$ cat src/rtl/erosion_3x3_window.sv
// 3x3 grayscale erosion over a line-buffered pixel stream.
// Output is the window minimum, with frame syncs delayed to match the 4-clock pipeline.
module erosion_3x3_window #(
  parameter int unsigned DATA_W = 8,
  parameter int unsigned CNT_W = 11,
  parameter logic [DATA_W-1:0] BORDER_VAL = '0
) (
  input  logic              clock,
  input  logic              reset,
  input  logic              per_frame_vsync,
  input  logic              per_frame_href,
  input  logic              per_frame_clken,
  input  logic [DATA_W-1:0] per_img_y,
  input  logic [DATA_W-1:0] taps0x,
  input  logic [DATA_W-1:0] taps1x,
  output logic              post_frame_vsync,
  output logic              post_frame_href,
  output logic              post_frame_clken,
  output logic [DATA_W-1:0] post_img_y
);

  localparam int unsigned SYNC_DEPTH = 4;
  localparam logic [CNT_W-1:0] CNT_MAX = '1;
  localparam logic [CNT_W-1:0] EDGE_IDX = CNT_W'(2);

  logic [DATA_W-1:0]           y_d1;
  logic [SYNC_DEPTH-1:0]       vsync_d;
  logic [SYNC_DEPTH-1:0]       href_d;
  logic [SYNC_DEPTH-1:0]       clken_d;
  logic [2:0][DATA_W-1:0]      win_top;
  logic [2:0][DATA_W-1:0]      win_mid;
  logic [2:0][DATA_W-1:0]      win_bot;
  logic [CNT_W-1:0]            col_idx;
  logic [CNT_W-1:0]            row_idx;
  logic                        win_ok_s1;
  logic                        win_ok_s2;
  logic [DATA_W-1:0]           r0;
  logic [DATA_W-1:0]           r1;
  logic [DATA_W-1:0]           r2;
  logic [DATA_W-1:0]           min_all_c;
  logic                        href_fall_c;

  function automatic logic [DATA_W-1:0] min2(input logic [DATA_W-1:0] a,
                                             input logic [DATA_W-1:0] b);
    return (a < b) ? a : b;
  endfunction

  function automatic logic [DATA_W-1:0] min3(input logic [2:0][DATA_W-1:0] v);
    return min2(min2(v[0], v[1]), v[2]);
  endfunction

  // Stage 0: input pixel register and sync delay lines
  always_ff @(posedge clock) begin
    if (reset) begin
      y_d1    <= '0;
      vsync_d <= '0;
      href_d  <= '0;
      clken_d <= '0;
    end else begin
      y_d1    <= per_img_y;
      vsync_d <= {vsync_d[SYNC_DEPTH-2:0], per_frame_vsync};
      href_d  <= {href_d[SYNC_DEPTH-2:0], per_frame_href};
      clken_d <= {clken_d[SYNC_DEPTH-2:0], per_frame_clken};
    end
  end

  assign href_fall_c = href_d[1] & ~href_d[0];

  // Stage 1: window shift and position tracking; win_ok uses the pre-increment indices
  always_ff @(posedge clock) begin
    if (reset) begin
      col_idx   <= '0;
      row_idx   <= '0;
      win_top   <= '0;
      win_mid   <= '0;
      win_bot   <= '0;
      win_ok_s1 <= 1'b0;
    end else begin
      if (!href_d[0]) begin
        col_idx <= '0;
      end else if (clken_d[0] && (col_idx != CNT_MAX)) begin
        col_idx <= col_idx + CNT_W'(1);
      end

      if (vsync_d[0]) begin
        row_idx <= '0;
      end else if (href_fall_c && (row_idx != CNT_MAX)) begin
        row_idx <= row_idx + CNT_W'(1);
      end

      if (clken_d[0]) begin
        win_top   <= {win_top[1:0], taps1x};
        win_mid   <= {win_mid[1:0], taps0x};
        win_bot   <= {win_bot[1:0], y_d1};
        win_ok_s1 <= (col_idx >= EDGE_IDX) && (row_idx >= EDGE_IDX);
      end
    end
  end

  // Stage 2: per-row minima
  always_ff @(posedge clock) begin
    if (reset) begin
      r0        <= '0;
      r1        <= '0;
      r2        <= '0;
      win_ok_s2 <= 1'b0;
    end else begin
      r0        <= min3(win_top);
      r1        <= min3(win_mid);
      r2        <= min3(win_bot);
      win_ok_s2 <= win_ok_s1;
    end
  end

  assign min_all_c = min2(min2(r0, r1), r2);

  // Stage 3: final minimum or border fill
  always_ff @(posedge clock) begin
    if (reset) begin
      post_img_y <= '0;
    end else begin
      post_img_y <= win_ok_s2 ? min_all_c : BORDER_VAL;
    end
  end

  assign post_frame_vsync = vsync_d[SYNC_DEPTH-1];
  assign post_frame_href  = href_d[SYNC_DEPTH-1];
  assign post_frame_clken = clken_d[SYNC_DEPTH-1];

endmodule

$ cat config.mk
export PLATFORM = ihp-sg13g2
export DESIGN_NAME = erosion_3x3_window
export DESIGN_NICKNAME = d
export VERILOG_FILES = /design/src/rtl/erosion_3x3_window.sv
export SDC_FILE = /design/constraint.sdc
export NUM_CORES = 1
export LEC_CHECK = 0
export ABC_AREA = 1
export BUFFER_PORTS_ARGS = -buffer_cell sg13g2_buf_2
export CAP_MARGIN = 20
export CORE_MARGIN = 22
export CORE_UTILIZATION = 30
export DETAILED_ROUTE_END_ITERATION = 7
export GPL_TIMING_DRIVEN = 0
export PLACE_DENSITY = 0.57
export SYNTH_ARGS = -nofsm -noshare
export SYNTH_HDL_FRONTEND = slang
export SYNTH_SLANG_ARGS = --single-unit
$ cat constraint.sdc
create_clock -name clock -period 3.35 [get_ports clock]
set_input_delay 0 -clock clock [delete_from_list [all_inputs] [get_ports clock]]
set_output_delay 0 -clock clock [all_outputs]
set_load 0.05 [all_outputs]
Word level (Yosys, flattened, before mapping)
Index checks and enable logic that the tools add are counted.

Register bits: 148. Input bits: 29. Output and inout port bits: 11. Word-level logic and storage cells: 52.

Add/sub/neg operators: 2. Order comparisons: 10. Eq/ne operators: 2. Muxes and demuxes: 8. Bitwise logic cells: 3. Reduce and logical (&&, ||, !) cells: 6.

Operator list (count): 8-bit < comparator (8); 8-bit 2-to-1 mux (8); 11-bit by 1-bit adder with 11-bit output (second input constant) (2); 11-bit by 2-bit greater-or-equal comparator with 1-bit output (second input constant) (2); 11-bit != test (second input constant) (2); 2-bit OR reduction (3); 1-bit logical AND (3); 1-bit inverter (2); 1-bit bitwise AND (1).

Depth between registers and ports, before layout
Gate-level depths: netlist of the first run.

Word-level depth: 4. Mapped depth: 27. Gate-level depth less buffers: 25.

Least setup slack after synthesis of the first run
OpenSTA, ideal clock, no wires.

Kind: flip-flop to flip-flop. Start: register win_bot[1] (netlist bit). End: register r2[0]. Library setup time: 120 ps. Arrival time: 1482 ps. Required time: 3230 ps. Slack: 1748 ps. Cell stages (with the launch flop): 25. Clock period less this slack: 1602 ps. Path through: dfrbpq_1 -> inv_8 -> nand2_1 -> nand2_2 -> nand2_2 -> nand2_2 -> nand2_2 -> nand2_2 -> nand2_2 -> nand2_2 -> nand2_2 -> nand2_2 -> buf_8 -> o21ai_1 -> inv_2 -> a21oi_1 -> nand2_1 -> nand2_2 -> nand2_2 -> nand2_2 -> nand2_2 -> nand2_2 -> nand2_2 -> nand2_1 -> nor2b_2.

Cells in the longest elaborated chain, start to end: 4.

RTL lines: start, declared (RTL line 32) `logic [2:0][DATA_W-1:0] win_bot;`; start signal, assigned (RTL line 94) `win_bot <= {win_bot[1:0], y_d1};`; 8-bit < comparator (RTL line 45) `return (a < b) ? a : b;`; 8-bit 2-to-1 mux * (RTL line 45); 8-bit < comparator (RTL line 45); 8-bit 2-to-1 mux * (RTL line 45); end signal, assigned (RTL line 110) `r2 <= min3(win_bot);`; end, declared (RTL line 39) `logic [DATA_W-1:0] r2;`.

Mark *: on every way between the ends. The rest lies on a longest branch, timed or not. A chain may end at the register's enable or synchronous reset.

Worst setup path after layout of the first run
Start: register win_top[9] (netlist bit). End: register r0[1].

Cells in the longest elaborated chain, start to end: 4.

RTL lines: start, declared (RTL line 30) `logic [2:0][DATA_W-1:0] win_top;`; start signal, assigned (RTL line 92) `win_top <= {win_top[1:0], taps1x};`; 8-bit < comparator (RTL line 45); 8-bit 2-to-1 mux * (RTL line 45); 8-bit < comparator (RTL line 45); 8-bit 2-to-1 mux * (RTL line 45); end signal, assigned (RTL line 108) `r0 <= min3(win_top);`; end, declared (RTL line 37) `logic [DATA_W-1:0] r0;`.

Marks and branches as above.

==> results of run 1 <==
[stage by stage]
step	utilization (%)	cells	hold WS [ns]
after floorplan	-	1075	0.0901
after global placement	33.6	1113	0.154
after detailed placement	34.2	1150	0.155
after CTS	38.7	1241	0.123
after global routing	38.7	1241	0.110
final	38.7	1241	0.153
[logic make-up after synthesis]
kind of cell / after synthesis / synth area share (%)
and+or+nand+nor: 421 / 26.2
AOI/OAI and AO/OA: 198 / 13.3
buffers and inverters: 159 / 7.99
DFF: 148 / 52.3
xor gates and xnor gates: 1 / 0.105
other: 1 / 0.0524
[worst min-delay path: cells and delay by family]
family	cells	cell delay, ns
buf+inv	2	0.43
simple gates	1	0.06
[worst min-delay path by stage]
stage,start,endpoint,cells after the start
after global placement,per_frame_clken,clken_d[0],2
after detailed placement,per_frame_clken,clken_d[0],2
after floorplan,per_frame_clken,clken_d[0],1
after global routing,per_frame_clken,clken_d[0],3
after CTS,per_frame_clken,clken_d[0],3
final,per_frame_clken,clken_d[0],3
[metal layers]
layer   part of all wire [%]  vias up  track usage, %
Metal1                     -     3581               -
Metal2                    54     2740            12.4
Metal3                    45       66            8.64
Metal4                   1.4        0               0
Metal5                     0        -               0
[layout make-up]
| type | count | area [µm²] | share of cell area [%] |
|---|---|---|---|
| Sequential cell | 148 | 7250 | 41.2 |
| Tie cell | 148 | 1070 | 6.11 |
| Clock inverter | 12 | 65.3 | 0.371 |
| Multi-Input combinational cell | 620 | 5490 | 31.2 |
| Inverter | 122 | 737 | 4.19 |
| Buffer | 37 | 370 | 2.10 |
| Timing Repair Buffer | 105 | 1100 | 6.27 |
| Clock buffer | 49 | 1500 | 8.55 |
[flip-flops by register name, summed over array words and instances (netlist names)]
signal / cells
href_d: 4
clken_d: 4
win_bot: 24
r2: 8
win_ok_s1: 1
post_img_y: 8
win_top: 24
win_mid: 24
win_ok_s2: 1
col_idx: 11
y_d1: 8
r1: 8
r0: 8
vsync_d: 4
row_idx: 11
[layout by cell type, fill, tap and decap left out, drive strengths merged, types with 4 or more instances in the layout]
| cell type | count |
|---|---|
| o21ai | 86 |
| buf | 161 |
| nor2 | 79 |
| nor2b | 47 |
| nand3 | 49 |
| nor4 | 4 |
| and2 | 4 |
| nand2 | 212 |
| inv | 134 |
| tiehi | 148 |
| dfrbpq | 148 |
| nor3 | 20 |
| a21oi | 83 |
| a22oi | 29 |
| dlygate4sd3 | 30 |
[power breakdown]
part | internal (mW) | switching (mW)
sequential | 2.54 | 0.0539
clock | 1.43 | 0.624
combinational | 0.347 | 0.463
[repair_timing]
item / CTS / global route
endpoints found under the hold margin: 34 / 0
hold buffers: 30 / 0
setup buffers: 0 / 0
==> impl_results.md, run 1 <==
* RSZ-0062 raised after global routing: false
* Reg-to-reg startpoint: win_top[9]
* Clk buf depth at 3
* Vias after detailed routing at 6387
* Fin. max-slew vios at 0
* Peak supply drop at 5870 µV
* # clock sinks at 148
* N_diodes at 0
* TritonCTS clock tree: done
* DR WL Metal3 at 11300 µm
* PostCTS Resize Cnt at 0
* Cell Area, Synth at 13900 µm²
* Worst Setup Start Kind: register
* R2R depth at 27
* Register clock-pin slew on the reported worst setup and hold paths at 0.03 ns
* Ports at 40
* Die W at 259 µm
* Pre-antenna DRT Iters at 5
* Synthesized area per cell at between 10 and 15 µm²
* Relative slew slack at 90.1%
* Crit path DAT at 2.49 ns
* Core area at 45400 µm²
* Initial Util at between 30% and 40%
* CP required at about 3.6 ns
* Synth warnings at 1
* Crit Reg-Reg Endpoint: r0[1]
* Final nets at 1260
* Max Cap Viol at 0
* Layout Area Growth over Synthesis at 27.0%
* Critical path buffer and inverter count at 5
* Dpl ws at ~1.1 ns
* First-pass GRT wire length at 40300 µm
* H-tree level count at 5
* Distinct cells, synth at 27
* Slowest-stage cell, CP: dfrbpq_1
* Worst setup endpoint: r0[1]
* Power Total at 5.45 mW
* Total GRT Usage at a little over 5%
* Max-fanout violation count at 1
* Hold Crit Class: input port to register
* CP max stage delay at 0.22 ns
* Crit path depth at 27
* Syn Inst Count at 928
* Synth area leader: dfrbpq_1
* WS Path Type: register to register
* Setup TNS at 0 ns
* Root Driver: buf_8
* Port-buffer cells at 38
* Register area share after synthesis at 52.3%
* Initial drt markers at 241
* PwrDens at 310 nW/µm²
* Most common cell in the netlist: nand2_1
* Status: finished, violations left
* Worst slew pin tran at 0.248 ns
* Crit. End Element: register
* Placed Area at 15500 µm²
* Fin area at approximately 18000 µm²
* Final Hold Fails at 0
* Number of global-route vias before repair at 6670
* Critical path peak fanout at 8
* Worst skew pair latency at around 0.37 ns
* Largest net degree at the start of global routing at 17
* Final setup violation count at 0
* Top cells by count, synth: nand2_1 (150), dfrbpq_1 (148), inv_1 (108), o21ai_1 (86), a21oi_1 (83)
* Failing checks: fanout limit
* Metal4 routed WL at 360 µm
* Die area at 67000 µm²
* Fillers at 2901
* DR WL/cell at 20.3 µm
* DPL Wire Length at between 15000 and 20000 µm
* Final WL at 25200 µm
* Final setup margin at 1.10 ns
* Placer Congestion at 0.487
* Clock skew at ~0.014 ns
* Detail Route Antenna Nets at 0
* Via density at roughly 5.1
* Reg2Reg Setup Slack at 1.10 ns
* Share of cells above drive strength 1 at 15.8%
* Tapcell count at 0
* Most used DFF post-synth: dfrbpq_1
* Total CTS buffers at 49
* Post-synth top area share at 52.3%
* Yosys reg bits at about 150
* Antenna violations before repair at 0
* Minimum clock period at 2.25 ns
* Global route total overflow at 0
* Fmax at between 400 and 500 MHz
* Synth area leaders: dfrbpq_1 (52%), nand2_1 (7.9%), o21ai_1 (5.6%)
* Placement row count at 56
* Period utilization at 67.1%
* Worst setup path startpoint: win_top[9]
* Leak pwr at 1830 nW
* CP most frequent cell: nand2_2
* DRC violations left at 0
* WL Metal2 at 13500 µm
* Die Y at 259 µm
* Worst path top cell family by delay: simple AND/OR/NAND/NOR gates
Power figures use the tool's default switching activity.
==> inputs of run 2 (changes only) <==
--- a/config.mk
+++ b/config.mk
@@ -12,7 +12,7 @@
 export CORE_UTILIZATION = 30
 export DETAILED_ROUTE_END_ITERATION = 7
 export GPL_TIMING_DRIVEN = 0
-export PLACE_DENSITY = 0.57
+export PLACE_DENSITY = 0.58
 export SYNTH_ARGS = -nofsm -noshare
 export SYNTH_HDL_FRONTEND = slang
 export SYNTH_SLANG_ARGS = --single-unit
==> constraint.sdc (replaced) <==
create_clock -name clock -period 1.87 [get_ports clock]
set_input_delay 0 -clock clock [delete_from_list [all_inputs] [get_ports clock]]
set_output_delay 0 -clock clock [all_outputs]
set_load 0.05 [all_outputs]
==> run 2 against run 1 <==
The flow finishes with violations (fanout limit, setup timing). Critical path depth fell by 1. Hold slack improved by 0.0064 ns. Sequential power increased by 80%. Die area stayed put. Sequential share of layout area shrank 1.5 points. Fmax is 17% higher. First-iteration DRC count rose by 21%. Cell area grew 4.2%. Clock power rose by 80%. Worst setup slack worse by 1.1 ns. Critical path type unchanged. Critical endpoint is now r1[5].
==> impl_results.md, run 2 (synthesis results as in run 1) <==
* Initial drt markers at 292 (was 241)
* Largest regs: win_bot: 24 flops, win_mid: 24 flops, win_top: 24 flops (unchanged)
* Detail Route Antenna Nets at 0 (unchanged)
* DPL Wire Length at 19900 µm (was 19400 µm)
* PwrDens at 561 nW/µm² (was 310 nW/µm²)
* Final nets at 1303 (was 1260)
* Final WL at 26500 µm (was 25200 µm)
* Hold Crit Class: input port to register (unchanged)
* Ports at 40 (unchanged)
* Clk buf depth at 3 (unchanged)
* Total GRT Usage at 5.30% (was 5.18%)
* Period utilization at 102% (was 67.1%)
* Root Driver: buf_8 (unchanged)
* Fillers at 2883 (was 2901)
* Global route total overflow at 0 (unchanged)
* Worst skew pair latency at 0.37 ns (about the same)
* WHS Endpoint: clken_d[0] (unchanged)
* Most frequent cells in the layout: tiehi (148), dfrbpq_1 (127), inv_1 (119), nand2_1 (113), nand2_2 (99) (was nand2_1 (150), dfrbpq_1 (148), tiehi (148), inv_1 (120), o21ai_1 (86))
* WS Path Type: register to register (unchanged)
* Peak supply drop at 15500 µV (was 5870 µV)
* Die Y at 259 µm (unchanged)
* Register clock-pin slew on the reported worst setup and hold paths at 0.03 ns (about the same)
* Core area at 45400 µm² (unchanged)
* Initial Util at 30.5% (unchanged)
* Port-buffer cells at 38 (unchanged)
* Max-fanout violation count at 1 (unchanged)
* Hold_sp: per_frame_clken (unchanged)
* Total CTS buffers at 49 (unchanged)
* DR WL/cell at 20.7 µm (was 20.3 µm)
* Clock skew at 0.00871 ns (was 0.0141 ns)
* DRC violations left at 0 (unchanged)
* Fin. max-slew vios at 0 (unchanged)
* RSZ-0062 raised after global routing: true (was false)
* Number of global-route vias before repair at 6614 (was 6670)
* Largest net degree at the start of global routing at 17 (unchanged)
* Leak pwr at 1790 nW (was 1830 nW)
* Finished Layout Cells at 1284 (was 1241)
* R2R depth at 26 (was 27)
* Die W at 259 µm (unchanged)
* Minimum clock period at 1.92 ns (was 2.25 ns)
* TritonCTS clock tree: done (unchanged)
* Die area at 67000 µm² (unchanged)
* Cells after DPL at 1150 (unchanged)
* Status: finished, violations left (unchanged)
* Fmax at 522 MHz (was 445 MHz)
* Vias after detailed routing at 6580 (was 6387)
* H-tree level count at 5 (unchanged)
* Max Cap Viol at 0 (unchanged)
* Final setup violation count at 6 (was 0)
* CP most frequent cell: nand2_2 (unchanged)
* WL Metal2 at 14600 µm (was 13500 µm)
* Slowest-stage cell, CP: dfrbpq_2 (was dfrbpq_1)
* Share of cells above drive strength 1 at 22.0% (was 15.8%)
* CP required at 2.11 ns (was 3.59 ns)
* Commonest non-fill, non-tap cell in the layout: tiehi (was nand2_1)
* DR WL Metal3 at 11500 µm (was 11300 µm)
* Tapcell count at 0 (unchanged)
* Relative slew slack at 90.5% (was 90.1%)
* Placer Congestion at 0.487 (about the same)
* N_diodes at 0 (unchanged)
* Failing checks: fanout limit, setup timing (was fanout limit)
* Pre-antenna DRT Iters at 4 (was 5)
* Reg2Reg Setup Slack at -0.05 ns (was 1.10 ns)
* Via density at 5.12 (was 5.15)
* Final setup margin at -0.0461 ns (was 1.10 ns)
* Placement row count at 56 (unchanged)
* Crit Reg-Reg Endpoint: r1[5] (was r0[1])
* Antenna violations before repair at 0 (unchanged)
* Worst Setup Start Kind: register (unchanged)
* Critical path peak fanout at 7 (was 8)
* # clock sinks at 148 (unchanged)
* Worst setup path startpoint: win_mid[0] (was win_top[9])
* Metal4 routed WL at 358 µm (was 360 µm)
* Crit. End Element: register (unchanged)
* Final Hold Fails at 0 (unchanged)
* Layout Area Growth over Synthesis at 32.3% (was 27.0%)
* Reg-to-reg startpoint: win_mid[0] (was win_top[9])
* Hold path depth at 3 (unchanged)
* First-pass GRT wire length at 41200 µm (was 40300 µm)
* CP max stage delay at 0.20 ns (was 0.22 ns)
* Power Total at 10.3 mW (was 5.45 mW)
* Worst slew pin tran at 0.237 ns (was 0.248 ns)
* Crit path DAT at 2.16 ns (was 2.49 ns)
## run 2: changes by cell type in the layout (fill, tap and decap cells not counted), moves of 21 or more
cell	previous run	this run
nand2_1	150	113
nand2_2	62	99
buf_1	66	97
dfrbpq_1	148	127
dfrbpq_2	0	21
## run 2: where the power goes
part | total [mW] | internal [mW] | switching (mW)
clock | 3.70 | 2.55 | 1.14
combinational | 1.93 | 0.941 | 0.985
sequential | 4.65 | 4.55 | 0.0976
## run 2: worst max-delay path, delay by kind of cell (launching register included)
kind	cells	cell delay (ns)
DFF	1	0.20
AOI/OAI and AO/OA	2	0.26
buffers and inverters	5	0.36
and+or+nand+nor	19	0.98
## run 2: area by class of cell
cell class              count  area (µm²)  share of cell area, %
flip-flops and latches    148        7290                   39.8
multi-input cells         620        5680                   31.0
repair buffers            150        1650                   8.99
clock buffers              49        1500                   8.20
tie cells                 148        1070                   5.86
inverters                 122         746                   4.07
plain buffers              35         323                   1.76
clock inverters            12        65.3                  0.356
## run 2: repair_timing
item / in CTS / in global routing
pin swaps: 6 / 30
setup endpoints to repair: 26 / 31
hold buffers: 30 / 0
resized for setup: 37 / 66
hold endpoints to repair: 37 / 0
setup buffers: 23 / 22
## run 2: per-stage QoR
stage               utilization (%)  TNS (ns)  hold slack, ns  instance area [µm²]  setup slack [ns]
global placement               33.6   -0.0286           0.156                15300           -0.0155
detailed placement             34.2     -4.68           0.156                15500            -0.364
finish                         40.4    -0.190           0.159                18300           -0.0461
global route                   40.4     -2.52           0.130                18300            -0.182
floorplan                         -         0          0.0901                14900             0.268
CTS                            39.3         0           0.130                17900           0.00129
## run 2: how the worst max path moves through the flow
stage                         end  slack, ns  depth (start not counted)
finish                      r1[5]      -0.05                         26
global route                r1[5]      -0.18                         26
CTS                 post_img_y[2]      0.001                         28
detailed placement          r0[3]      -0.36                         27
global placement            r1[5]      -0.02                         24
floorplan                   r2[0]       0.27                         24
## run 2: metal layers
metal   share of wire [%]  vias up  GRT usage [%]
Metal5                  0        -              0
Metal2                 55     2809           13.1
Metal4                1.3        0         0.0329
Metal1                  -     3675              -
Metal3                 43       96           8.55
